## src/rtl/alu_mc.sv

```systemverilog
// alu_mc: multi-cycle ALU with iterative shifts and shift-add multiply behind valid/ready handshakes
module alu_mc #(
  parameter int W = 8
) (
  input  logic         clk,
  input  logic         reset,
  input  logic [3:0]   alu_cmd,
  input  logic [W-1:0] inA,
  input  logic [W-1:0] inB,
  input  logic         sc_i,
  input  logic         in_valid,
  output logic         in_ready,
  output logic         out_valid,
  input  logic         out_ready,
  output logic [W-1:0] rslt,
  output logic [W-1:0] rslt_hi,
  output logic         sc_o,
  output logic         pari,
  output logic         zero,
  output logic         one,
  output logic         err
);
  localparam int SHW = $clog2(W);
  localparam logic [3:0] MUL = 4'b1011;
  typedef enum logic [1:0] {IDLE, EXEC, DONE} state_t;
  state_t           r_state;
  logic [3:0]       r_cmd;
  logic [W-1:0]     r_a;
  logic [2*W-1:0]   r_acc;
  logic [SHW:0]     r_cnt;
  logic [W-1:0]     r_rslt, r_hi;
  logic             r_sc, r_pari, r_zero, r_one, r_err;
  logic             w_acc, w_multi, w_last, w_fin, w_shc, w_sc, w_err;
  logic [SHW-1:0]   w_amt;
  logic [W:0]       w_sum, w_diff, w_madd;
  logic [W-1:0]     w_sh, w_res, w_hi;
  logic [2*W-1:0]   w_nacc;
  assign in_ready  = !reset && (r_state == IDLE || (r_state == DONE && out_ready));
  assign out_valid = r_state == DONE;
  assign rslt      = r_rslt;
  assign rslt_hi   = r_hi;
  assign sc_o      = r_sc;
  assign pari      = r_pari;
  assign zero      = r_zero;
  assign one       = r_one;
  assign err       = r_err;
  assign w_amt   = inB[SHW-1:0];
  assign w_acc   = in_valid && in_ready;
  assign w_multi = alu_cmd == MUL || (alu_cmd[3:1] == 3'b011 && w_amt != '0);
  assign w_last  = r_state == EXEC && r_cnt == (SHW+1)'(1);
  assign w_fin   = (w_acc && !w_multi) || w_last;
  assign w_sum   = {1'b0, inA} + {1'b0, inB} + (W+1)'(sc_i);
  assign w_diff  = {1'b0, inA} - {1'b0, inB};
  assign w_sh    = r_cmd[0] ? r_acc[W-1:0] >> 1 : r_acc[W-1:0] << 1;
  assign w_shc   = r_cmd[0] ? r_acc[0] : r_acc[W-1];
  // multiplier sits in the low half of the accumulator and is consumed as the product shifts in
  assign w_madd  = {1'b0, r_acc[2*W-1:W]} + (r_acc[0] ? {1'b0, r_a} : '0);
  assign w_nacc  = r_cmd == MUL ? {w_madd, r_acc[W-1:1]} : {{W{1'b0}}, w_sh};
  always_comb begin
    w_res = '0;
    w_hi  = '0;
    w_sc  = 1'b0;
    w_err = 1'b0;
    if (r_state == EXEC) begin
      w_res = w_nacc[W-1:0];
      w_hi  = r_cmd == MUL ? w_nacc[2*W-1:W] : '0;
      w_sc  = r_cmd != MUL && w_shc;
    end else
      case (alu_cmd)
        4'b0000: {w_sc, w_res} = w_sum;
        4'b0001: {w_sc, w_res} = w_diff;
        4'b0010: w_res = inA & inB;
        4'b0011: w_res = inA | inB;
        4'b0100: w_res = inA ^ inB;
        4'b0101: w_res = ~(inA | inB);
        4'b0110, 4'b0111: w_res = inA;
        4'b1000: w_res = W'(inA == inB);
        4'b1001: w_res = W'(inA < inB);
        4'b1010: w_res = W'(^inB);
        4'b1011: w_res = '0;
        4'b1100: w_res = inB;
        default: w_err = 1'b1;
      endcase
  end
  always_ff @(posedge clk) begin
    if (reset) begin
      r_state <= IDLE;
      r_cmd   <= '0;
      r_a     <= '0;
      r_acc   <= '0;
      r_cnt   <= '0;
      r_rslt  <= '0;
      r_hi    <= '0;
      r_sc    <= 1'b0;
      r_pari  <= 1'b0;
      r_zero  <= 1'b0;
      r_one   <= 1'b0;
      r_err   <= 1'b0;
    end else begin
      if (w_fin) begin
        r_rslt <= w_res;
        r_hi   <= w_hi;
        r_sc   <= w_sc;
        r_pari <= ^w_res;
        r_zero <= w_res == '0;
        r_err  <= w_err;
      end
      if (w_acc && alu_cmd[3:1] == 3'b100) r_one <= w_res[0];
      if (w_acc) begin
        r_cmd   <= alu_cmd;
        r_a     <= inA;
        r_cnt   <= alu_cmd == MUL ? (SHW+1)'(W) : (SHW+1)'(w_amt);
        r_acc   <= {{W{1'b0}}, alu_cmd == MUL ? inB : inA};
        r_state <= w_multi ? EXEC : DONE;
      end else if (r_state == EXEC) begin
        r_acc <= w_nacc;
        r_cnt <= r_cnt - (SHW+1)'(1);
        if (w_last) r_state <= DONE;
      end else if (r_state == DONE && out_ready)
        r_state <= IDLE;
    end
  end
endmodule

```

## config.mk

```make
export PLATFORM = ihp-sg13g2
export DESIGN_NAME = alu_mc
export DESIGN_NICKNAME = d
export VERILOG_FILES = /design/src/rtl/alu_mc.sv
export SDC_FILE = /design/constraint.sdc
export NUM_CORES = 1
export LEC_CHECK = 0
export ABC_CLOCK_PERIOD_IN_PS = 3350
export BUFFER_PORTS_ARGS = -buffer_cell sg13g2_buf_2
export CAP_MARGIN = 15
export CORE_UTILIZATION = 55
export DETAILED_ROUTE_END_ITERATION = 10
export GPL_TIMING_DRIVEN = 0
export PLACE_DENSITY_LB_ADDON = 0.1
export SLEW_MARGIN = 20
export SYNTH_ARGS = -nofsm -noshare
export SYNTH_HDL_FRONTEND = slang
export SYNTH_SLANG_ARGS = --single-unit
```

## constraint.sdc

```tcl
create_clock -name clk -period 3.35 [get_ports clk]
set_input_delay 0 -clock clk [delete_from_list [all_inputs] [get_ports clk]]
set_output_delay 0 -clock clk [all_outputs]
set_load 0.02 [all_outputs]
```

==> run summary, run 1 <==
GP Congestion - 0.542
Post-route setup slack - 0.983 ns
DRT iter0 DRCs - 539
Fin crit share - 0.706
Clk slew on worst S/H paths - 0.06 ns
FF-to-FF path depth - 13
Multi-input logic area - 0.00519 mm2
Core ar. - 0.0150 mm2
N_taps - 0
Fill count - 830
TritonCTS clock tree - built
Vias per cell - 6.41
Highest metal layer with signal wires - Metal5
H-tree levels - 3
Crit path max fanout - 8
Crit Path Class - flop to flop
Placed Cells incl. Taps - 810
Ant diodes - 0
Final WL - 21,100 um
GRT Total Usage - 0.114
Post-CTS Resized - 0
CP endpoint kind - flop
Area grow syn2layout - 12.8%
Fin crit period - 2.37 ns
CP Buf/Inv Count - 3
Synthesized area - 0.00857 mm2
Overflow after GRT - 0
FMAX - 423 MHz
Site row count - 32
Syn_area_per_cell - 12.5 um2
Distinct cells, synth - 32
Delay of the slowest cell on the worst path - 0.33 ns
Initial Util - 0.570
Cells after synthesis - 687
Seq. cell area - 0.00269 mm2
Metal3 routed WL - 9050 um
Root Buffer - buf_4
CP Depth - 13
First-pass GRT wire length - 33,800 um
Post-DP HPWL - 17,300 um
Final Non-Filler Cells - 821
Main synth FF type - dfrbpq_1
Fin Setup TNS - 0 ns
RR Startpoint - r_state[0]
Clock tree sinks - 55
I/O Buffers - 29
Metal4 WL - 1820 um
Sequential share of the synthesized area - 0.315
Clock Latency Late Sink - 0.24 ns
Post-CTS Setup Inserts - 0
Hold Path Cell Cnt - 4
Metal2 wire length - 10,200 um
Nets - 847
Design Power - 1.50 mW
Worst path slowest cell - nand2_1
Initial antenna violation count - 0
DP Worst Slack - 1.05 ns
Min-Delay Endpoint - r_acc[4]
DIE HEIGHT - 160 um
Run status - finished, final reports clean
Drt wl/cell - 25.7 um
Pin count of the biggest net entering global routing - 9
Hold Vio Cnt, Final - 0
Slew @ Worst Pin - 0.333 ns
Critical Path Source - r_state[0]
Unrepaired setup endpoints after global routing - false
R2R Setup Slk - 0.98 ns
Final Slew Violations - 0
Leak Pwr - 368 nW
Vias in the first global route - 5,133
Num CTS Buffers - 9
Max-cap violations - 0
Boundary Pins - 48
Drt drc - 0
Synth Warn # - 1
Hold Startpoint - in_valid
Reg-to-reg endpoint - zero
Relative slew slack - 0.867
Number of setup violations in the final report - 0
Worst setup SP type - flop
Req. time, crit path - 3.46 ns
CTS Buffer Depth - 2
Flops & latches, synth - 55
Die width - 160 um
Pins over their fanout limit - 0
Skew final - 0.0102 ns
Via count - 5,259
Min-Delay Path Class - input pin to flop
CP Cell Sequence - buf_2 > or2_1 > a21oi_1 > nand2_1 > nor2_1 > nand2b_1 > and2_1 > buf_2 > buf_1 > nor4_1 > nand4_1 > or3_1 > a21oi_1
Overall die area - 0.0255 mm2
Top delay family on crit path - simple AND/OR/NAND/NOR gates
Antenna Violating Nets Remaining - 0
Data arrival, critical path - 2.47 ns
Share of cells above drive strength 1 - 0.0658
Maximum vdd drop - 0.00275 V
Iteration count of the initial detailed-routing pass - 5
P per Cell Area - 156 mW/mm2
## worst min-delay path, stage by stage
cell	delay, ns
buf_2	0.08
a221oi_1	0.09
a21oi_1	0.05
nor2_1	0.03
## cell families after synthesis
| logic type | share of synthesized area |
|---|---|
| other | 0.000847 |
| and+or+nand+nor | 0.308 |
| xor gates and xnor gates | 0.0678 |
| DFF | 0.315 |
| buffers and inverters | 0.0784 |
| AOI/OAI and AO/OA | 0.218 |
| muxes | 0.0127 |
## cells in the final DEF (no fill, tap or decap), types with 16 or more instances in the layout
cell type and n:
a21oi_1 71, o21ai_1 66, tiehi 55, inv_1 28
nor2b_1 17, nor2_1 79, nand2_1 82, a22oi_1 20
nor3_1 28, xnor2_1 27, nand3_1 16, nand3b_1 19
buf_1 92, buf_2 40, nand2b_1 18, dfrbpq_1 55
a221oi_1 19
## cell type report
| cell class | count | area share |
|---|---|---|
| multi-input cells | 539 | 0.537 |
| flip-flops and latches | 55 | 0.279 |
| repair buffers | 70 | 0.0589 |
| plain buffers | 65 | 0.0543 |
| tie cells | 55 | 0.0413 |
| inverters | 27 | 0.0152 |
| clock buffers | 9 | 0.0135 |
| clock inverters | 1 | 0.000563 |
## cells in the mapped netlist, types with 3 or more instances
| cell | n | area [um2] |
|---|---|---|
| buf_1 | 52 | 377 |
| nor2b_1 | 17 | 154 |
| inv_1 | 27 | 147 |
| a21o_1 | 9 | 114 |
| nor3_1 | 28 | 254 |
| buf_2 | 11 | 99.8 |
| xnor2_1 | 27 | 392 |
| nand2b_1 | 18 | 163 |
| a21oi_1 | 71 | 644 |
| nand3b_1 | 19 | 241 |
| a221oi_1 | 19 | 276 |
| or2_1 | 8 | 72.6 |
| and2_1 | 13 | 118 |
| nand4_1 | 8 | 87.1 |
| nand2_1 | 82 | 595 |
| nand3_1 | 16 | 145 |
| a22oi_1 | 20 | 217 |
| dfrbpq_1 | 55 | 2690 |
| and3_1 | 3 | 38.1 |
| or4_1 | 3 | 43.5 |
| nor4_1 | 7 | 76.2 |
| xor2_1 | 13 | 189 |
| o21ai_1 | 66 | 599 |
| nor2_1 | 79 | 573 |
| mux2_1 | 6 | 109 |
## power by group
| part | internal, mW | total (mW) | switching (mW) |
|---|---|---|---|
| logic | 0.119 | 0.323 | 0.203 |
| registers | 0.920 | 0.932 | 0.0119 |
| clock network | 0.100 | 0.249 | 0.148 |
## flip-flops by register name (all words and copies together) (netlist names)
signal and flops:
rslt_hi 8, r_cmd 4, r_cnt 4, rslt 8, r_acc 16, err 1, sc_o 1, zero 1
r_state 2, one 1, pari 1, r_a 8
## metrics by stage
| step | hold slack [ns] | cell area [um2] | utilization |
|---|---|---|---|
| after floorplan | 0.153 | 8960 | - |
| after global placement | 0.255 | 9220 | 0.613 |
| after detailed placement | 0.226 | 9510 | 0.633 |
| after CTS | 0.0231 | 9670 | 0.643 |
| after global routing | 0.0219 | 9670 | 0.643 |
| final | 0.0294 | 9670 | 0.643 |
## how the worst max path moves through the flow
stage | end | slack [ns]
finish | zero | 0.98
global route | zero | 0.87
CTS | zero | 1.02
detailed placement | zero | 1.05
global placement | zero | 1.22
floorplan | zero | 1.54
## what timing repair did
item / 4_1_cts / 5_1_grt
endpoints found under the hold margin: 1 / 0
setup endpoints to repair: 0 / 0
hold buffers: 1 / 0
## per-layer routing
| metal | track usage | vias to the layer above |
|---|---|---|
| Metal1 | - | 2613 |
| Metal2 | 0.287 | 2355 |
| Metal3 | 0.170 | 287 |
| Metal4 | 0.0131 | 4 |
| Metal5 | 0 | - |
(Power assumes the default switching activity.)
==> run 2, diff against run 1 <==
--- a/config.mk
+++ b/config.mk
@@ -5,7 +5,7 @@
 export SDC_FILE = /design/constraint.sdc
 export NUM_CORES = 1
 export LEC_CHECK = 0
-export ABC_CLOCK_PERIOD_IN_PS = 3350
+export ABC_CLOCK_PERIOD_IN_PS = 2400
 export BUFFER_PORTS_ARGS = -buffer_cell sg13g2_buf_2
 export CAP_MARGIN = 15
 export CORE_UTILIZATION = 55
==> constraint.sdc (replaced) <==
create_clock -name clk -period 2.4 [get_ports clk]
set_input_delay 0 -clock clk [delete_from_list [all_inputs] [get_ports clk]]
set_output_delay 0 -clock clk [all_outputs]
set_load 0.02 [all_outputs]
==> run summary, run 2 (synthesis gave the netlist of run 1 again) <==
Run status - finished, final reports clean (unchanged)
Via count - 5,254 (was 5,259)
Switching Fraction - 0.241 (about the same)
Fin Setup TNS - 0 ns (unchanged)
P per Cell Area - 217 mW/mm2 (was 156 mW/mm2)
N_taps - 0 (unchanged)
Pins over their fanout limit - 0 (unchanged)
Share of cells above drive strength 1 - 0.0670 (was 0.0658)
Post-DP HPWL - 17,300 um (unchanged)
Core ar. - 0.0150 mm2 (unchanged)
First-pass GRT wire length - 33,800 um (unchanged)
Fin crit share - 0.939 (was 0.706)
Initial antenna violation count - 0 (unchanged)
Hold Vio Cnt, Final - 0 (unchanged)
Antenna Violating Nets Remaining - 0 (unchanged)
Metal4 WL - 1780 um (was 1820 um)
GP Congestion - 0.542 (unchanged)
Initial Util - 0.570 (unchanged)
Worst path slowest cell - nand2_2 (was nand2_1)
Metal2 wire length - 10,300 um (was 10,200 um)
Final Non-Filler Cells - 821 (unchanged)
Sequential share of power - 0.620 (about the same)
Overall die area - 0.0255 mm2 (unchanged)
Nets - 847 (unchanged)
Num CTS Buffers - 9 (unchanged)
GRT Total Usage - 0.114 (unchanged)
Die width - 160 um (unchanged)
Drt wl/cell - 25.7 um (about the same)
Relative slew slack - 0.875 (was 0.867)
Drt drc - 0 (unchanged)
H-tree levels - 3 (unchanged)
I/O Buffers - 29 (unchanged)
Min-Delay Path Class - input pin to flop (unchanged)
Req. time, crit path - 2.51 ns (was 3.46 ns)
CP Cell Sequence - buf_2 > or2_1 > a21oi_1 > nand2_2 > nor2_1 > nand2b_1 > and2_1 > buf_2 > buf_1 > nor4_1 > nand4_1 > or3_1 > a21oi_1 (was buf_2 > or2_1 > a21oi_1 > nand2_1 > nor2_1 > nand2b_1 > and2_1 > buf_2 > buf_1 > nor4_1 > nand4_1 > or3_1 > a21oi_1)
Fin crit period - 2.25 ns (was 2.37 ns)
Skew final - 0.0102 ns (about the same)
Clock tree sinks - 55 (unchanged)
Commonest non-fill, non-tap cell in the layout - buf_1 (unchanged)
Final WL - 21,100 um (about the same)
Leak Pwr - 368 nW (about the same)
CTS Buffer Depth - 2 (unchanged)
Most frequent cells in the layout - 92 x buf_1, 81 x nand2_1, 79 x nor2_1 (was 92 x buf_1, 82 x nand2_1, 79 x nor2_1)
Logic pwr share - 0.215 (about the same)
Metal3 routed WL - 9070 um (was 9050 um)
Final Slew Violations - 0 (unchanged)
Power Internal - 1.59 mW (was 1.14 mW)
Maximum vdd drop - 0.00384 V (was 0.00275 V)
Placed Cells incl. Taps - 810 (unchanged)
Pin count of the biggest net entering global routing - 9 (unchanged)
Iteration count of the initial detailed-routing pass - 5 (unchanged)
Area grow syn2layout - 12.9% (was 12.8%)
Max reg flops - 16 (unchanged)
FMAX - 444 MHz (was 423 MHz)
TritonCTS clock tree - built (unchanged)
Clock Latency Late Sink - 0.24 ns (about the same)
Clk slew on worst S/H paths - 0.06 ns (about the same)
Delay of the slowest cell on the worst path - 0.23 ns (was 0.33 ns)
Clock network power share - 0.165 (about the same)
Overflow after GRT - 0 (unchanged)
Crit Path Class - flop to flop (unchanged)
Number of setup violations in the final report - 0 (unchanged)
Vias in the first global route - 5,133 (unchanged)
Ant diodes - 0 (unchanged)
Max-cap violations - 0 (unchanged)
CP endpoint kind - flop (unchanged)
Crit path max fanout - 8 (unchanged)
Vias per cell - 6.40 (was 6.41)
Slew @ Worst Pin - 0.314 ns (was 0.333 ns)
Root Buffer - buf_4 (unchanged)
Worst setup SP type - flop (unchanged)
Data arrival, critical path - 2.36 ns (was 2.47 ns)
Site row count - 32 (unchanged)
Switching pwr - 0.507 mW (was 0.363 mW)
Boundary Pins - 48 (unchanged)
DRT iter0 DRCs - 536 (was 539)
Biggest register - r_acc (unchanged)
Unrepaired setup endpoints after global routing - false (unchanged)
DIE HEIGHT - 160 um (unchanged)
-- run 2: cell types whose count changed in the layout (fill, tap and decap cells not counted) --
cell / previous run / this run
nand2_1: 82 / 81
nand2_2: 0 / 1
-- run 2: what timing repair did --
item / 4_1_cts / 5_1_grt
gates resized for setup: 0 / 1
endpoints found under the hold margin: 1 / 0
setup endpoints to repair: 0 / 1
hold buffers: 1 / 0
setup buffers: 0 / 0
-- run 2: routing by layer --
layer,global-route usage,vias up,part of all wire
Metal5,0,-,0.00028
Metal4,0.0131,2,0.084
Metal3,0.170,278,0.43
Metal2,0.287,2361,0.49
Metal1,-,2613,-
-- run 2: final timing paths --
check / cells past startpoint / from / slack (ns) / endpoint
max: 13 / r_state[0] / 0.15 / zero
min: 3 / in_valid / 0.04 / r_acc[0]
max reg2reg: 13 / r_state[0] / 0.15 / zero
min reg2reg: 2 / rslt_hi[0] / 0.29 / rslt_hi[0]
-- run 2: area by class of cell --
cell class                 count  area [um2]
multi-input combinational    539        5200
fill                         829        5370
buffer                        65         524
tie                           55         399
sequential                    55        2690
inverter                      27         147
clock inverter                 1        5.44
timing repair buffer          70         570
clock buffer                   9         131
-- run 2: power by group through the flow --
stage,clock network (mW),registers (mW),logic (mW)
2_1_floorplan,0,1.32,0.311
4_1_cts,0.352,1.30,0.440
3_5_place_dp,0,1.32,0.437
3_3_place_gp,0,1.32,0.409
5_1_grt,0.389,1.30,0.495
6_report,0.347,1.30,0.451
-- run 2: worst max-delay path: cells and delay by family, from the launching register on --
| kind | cells | cell delay, ns |
|---|---|---|
| AOI/OAI and AO/OA | 2 | 0.28 |
| buffers and inverters | 3 | 0.37 |
| DFF | 1 | 0.17 |
| and+or+nand+nor | 8 | 1.28 |
-- run 2: stage by stage --
step                hold WS, ns  total power [mW]  worst slack, ns  instance area, um2   util
floorplan                 0.153              1.63            0.594                8960      -
global placement          0.255              1.73            0.272                9220  0.613
detailed placement        0.226              1.76           0.0958                9510  0.633
CTS                      0.0231              2.09           0.0651                9670  0.643
global route             0.0270              2.19           0.0150                9670  0.643
finish                   0.0376              2.10            0.146                9670  0.643
==> run 3, diff against run 2 <==
--- a/config.mk
+++ b/config.mk
@@ -8,7 +8,7 @@
 export ABC_CLOCK_PERIOD_IN_PS = 2400
 export BUFFER_PORTS_ARGS = -buffer_cell sg13g2_buf_2
 export CAP_MARGIN = 15
-export CORE_UTILIZATION = 55
+export CORE_UTILIZATION = 60
 export DETAILED_ROUTE_END_ITERATION = 10
 export GPL_TIMING_DRIVEN = 0
 export PLACE_DENSITY_LB_ADDON = 0.1
==> run summary, run 3 (synthesis gave the netlist of run 1 again) <==
GP Congestion - 0.531 (was 0.542)
DRT iter0 DRCs - 523 (was 536)
Initial antenna violation count - 0 (unchanged)
Max reg flops - 16 (unchanged)
Pins over their fanout limit - 0 (unchanged)
Most frequent cells in the layout - 95 x buf_1, 81 x nand2_1, 79 x nor2_1 (was 92 x buf_1, 81 x nand2_1, 79 x nor2_1)
H-tree levels - 3 (unchanged)
Slew @ Worst Pin - 0.424 ns (was 0.314 ns)
DIE HEIGHT - 154 um (was 160 um)
GRT Total Usage - 0.122 (was 0.114)
Post-route setup slack - 0.240 ns (was 0.146 ns)
Crit Path Class - flop to flop (unchanged)
Relative slew slack - 0.831 (was 0.875)
Via count - 5,333 (was 5,254)
I/O Buffers - 29 (unchanged)
Root Buffer - buf_4 (unchanged)
Post-DP HPWL - 17,100 um (was 17,300 um)
Number of setup violations in the final report - 0 (unchanged)
Share of cells above drive strength 1 - 0.0680 (was 0.0670)
Skew final - 0.00692 ns (was 0.0102 ns)
Vias in the first global route - 5,017 (was 5,133)
Area grow syn2layout - 13.2% (was 12.9%)
Fin Setup TNS - 0 ns (unchanged)
Top cell by count, worst path - buf_1
Clock tree sinks - 55 (unchanged)
First-pass GRT wire length - 33,500 um (was 33,800 um)
Core ar. - 0.0139 mm2 (was 0.0150 mm2)
Ant diodes - 0 (unchanged)
Boundary Pins - 48 (unchanged)
Final WL - 20,800 um (was 21,100 um)
Overflow after GRT - 0 (unchanged)
Drt wl/cell - 25.3 um (was 25.7 um)
Req. time, crit path - 2.50 ns (was 2.51 ns)
P per Cell Area - 216 mW/mm2 (was 217 mW/mm2)
Nets - 850 (was 847)
Worst path slowest cell - dfrbpq_1 (was nand2_2)
Hold Vio Cnt, Final - 0 (unchanged)
Vias per cell - 6.47 (was 6.40)
Biggest register - r_acc (unchanged)
CP Buf/Inv Count - 5 (was 3)
CP Cell Sequence - inv_1 > nand2_1 > buf_1 > buf_1 > nor3_1 > nand3b_1 > and2_1 > buf_2 > buf_1 > nor4_1 > nand4_1 > or3_1 > a21oi_1 (was buf_2 > or2_1 > a21oi_1 > nand2_2 > nor2_1 > nand2b_1 > and2_1 > buf_2 > buf_1 > nor4_1 > nand4_1 > or3_1 > a21oi_1)
Die width - 154 um (was 160 um)
Min-Delay Path Class - input pin to flop (unchanged)
Iteration count of the initial detailed-routing pass - 5 (unchanged)
Data arrival, critical path - 2.26 ns (was 2.36 ns)
Leak Pwr - 300 nW (was 368 nW)
Maximum vdd drop - 0.00542 V (was 0.00384 V)
Antenna Violating Nets Remaining - 0 (unchanged)
Pin count of the biggest net entering global routing - 9 (unchanged)
Delay of the slowest cell on the worst path - 0.23 ns (about the same)
Drt drc - 0 (unchanged)
Fin crit share - 0.900 (was 0.939)
Run status - finished, final reports clean (unchanged)
TritonCTS clock tree - built (unchanged)
Num CTS Buffers - 9 (unchanged)
Initial Util - 0.614 (was 0.570)
Worst setup SP type - flop (unchanged)
Overall die area - 0.0239 mm2 (was 0.0255 mm2)
CP endpoint kind - flop (unchanged)
Top delay family on crit path - simple AND/OR/NAND/NOR gates (unchanged)
CTS Buffer Depth - 2 (unchanged)
DP Worst Slack - 0.0608 ns (was 0.0958 ns)
N_taps - 0 (unchanged)
Max-cap violations - 0 (unchanged)
Final Slew Violations - 0 (unchanged)
Clock Latency Late Sink - 0.23 ns (was 0.24 ns)
Unrepaired setup endpoints after global routing - false (unchanged)
Site row count - 31 (was 32)
Commonest non-fill, non-tap cell in the layout - buf_1 (unchanged)
Fin crit period - 2.16 ns (was 2.25 ns)
Crit path max fanout - 8 (unchanged)
FMAX - 463 MHz (was 444 MHz)
Clk slew on worst S/H paths - 0.05 ns (was 0.06 ns)
run 3: cell count changes in the layout (fill, tap and decap cells not counted):
cell,change
buf_1,+3
a21oi_1,-1
a21oi_2,+1
run 3: layer usage:
| metal | global-route usage | up-vias | routed length, um |
|---|---|---|---|
| Metal1 | - | 2616 | - |
| Metal4 | 0.0132 | 6 | 2000 |
| Metal3 | 0.177 | 300 | 8790 |
| Metal5 | 0 | - | 17 |
| Metal2 | 0.314 | 2411 | 10000 |
run 3: stage by stage:
stage                     hold WS (ns)  power, mW   util  cell area [um2]  cells
after global routing            0.0216       2.19  0.695             9700    824
final                           0.0495       2.10  0.695             9700    824
after global placement           0.255       1.72  0.661             9220    770
after detailed placement         0.231       1.76  0.682             9510    810
after floorplan                  0.153       1.63      -             8960    741
after CTS                       0.0264       2.09  0.693             9670    821
run 3: final cells by class:
type                            count  area (um2)
Inverter                           27         147
Clock buffer                        9         131
Clock inverter                      1        5.44
Multi-Input combinational cell    539        5200
Tie cell                           55         399
Fill cell                         740        4250
Sequential cell                    55        2690
Buffer                             65         524
Timing Repair Buffer               73         591
run 3: power breakdown:
group,internal [mW],total [mW],switching [mW]
Clock,0.140,0.340,0.200
Sequential,1.29,1.30,0.0174
Combinational,0.168,0.454,0.286
Total,1.59,2.10,0.503
run 3: timing repair:
item                                    4_1_cts  5_1_grt
hold buffers                                  1        0
endpoints found under the setup margin        0       16
setup buffers                                 0        3
endpoints found under the hold margin         1        0
resized for setup                             0        2
run 3: final timing paths:
path,to,slack [ns],startpoint,depth (start not counted)
worst min register to register,rslt_hi[0],0.29,rslt_hi[0],2
worst min-delay path,r_acc[4],0.05,in_valid,4
worst max-delay path,zero,0.24,r_state[1],13
worst max register to register,zero,0.24,r_state[1],13
run 3: worst register-to-register path: cells and delay by family (launching register included):
kind / cells / stage delay [ns]
buffers and inverters: 5 / 0.67
flip-flops: 1 / 0.23
AO/OA/AOI/OAI: 1 / 0.09
AND/OR/NAND/NOR: 7 / 1.05
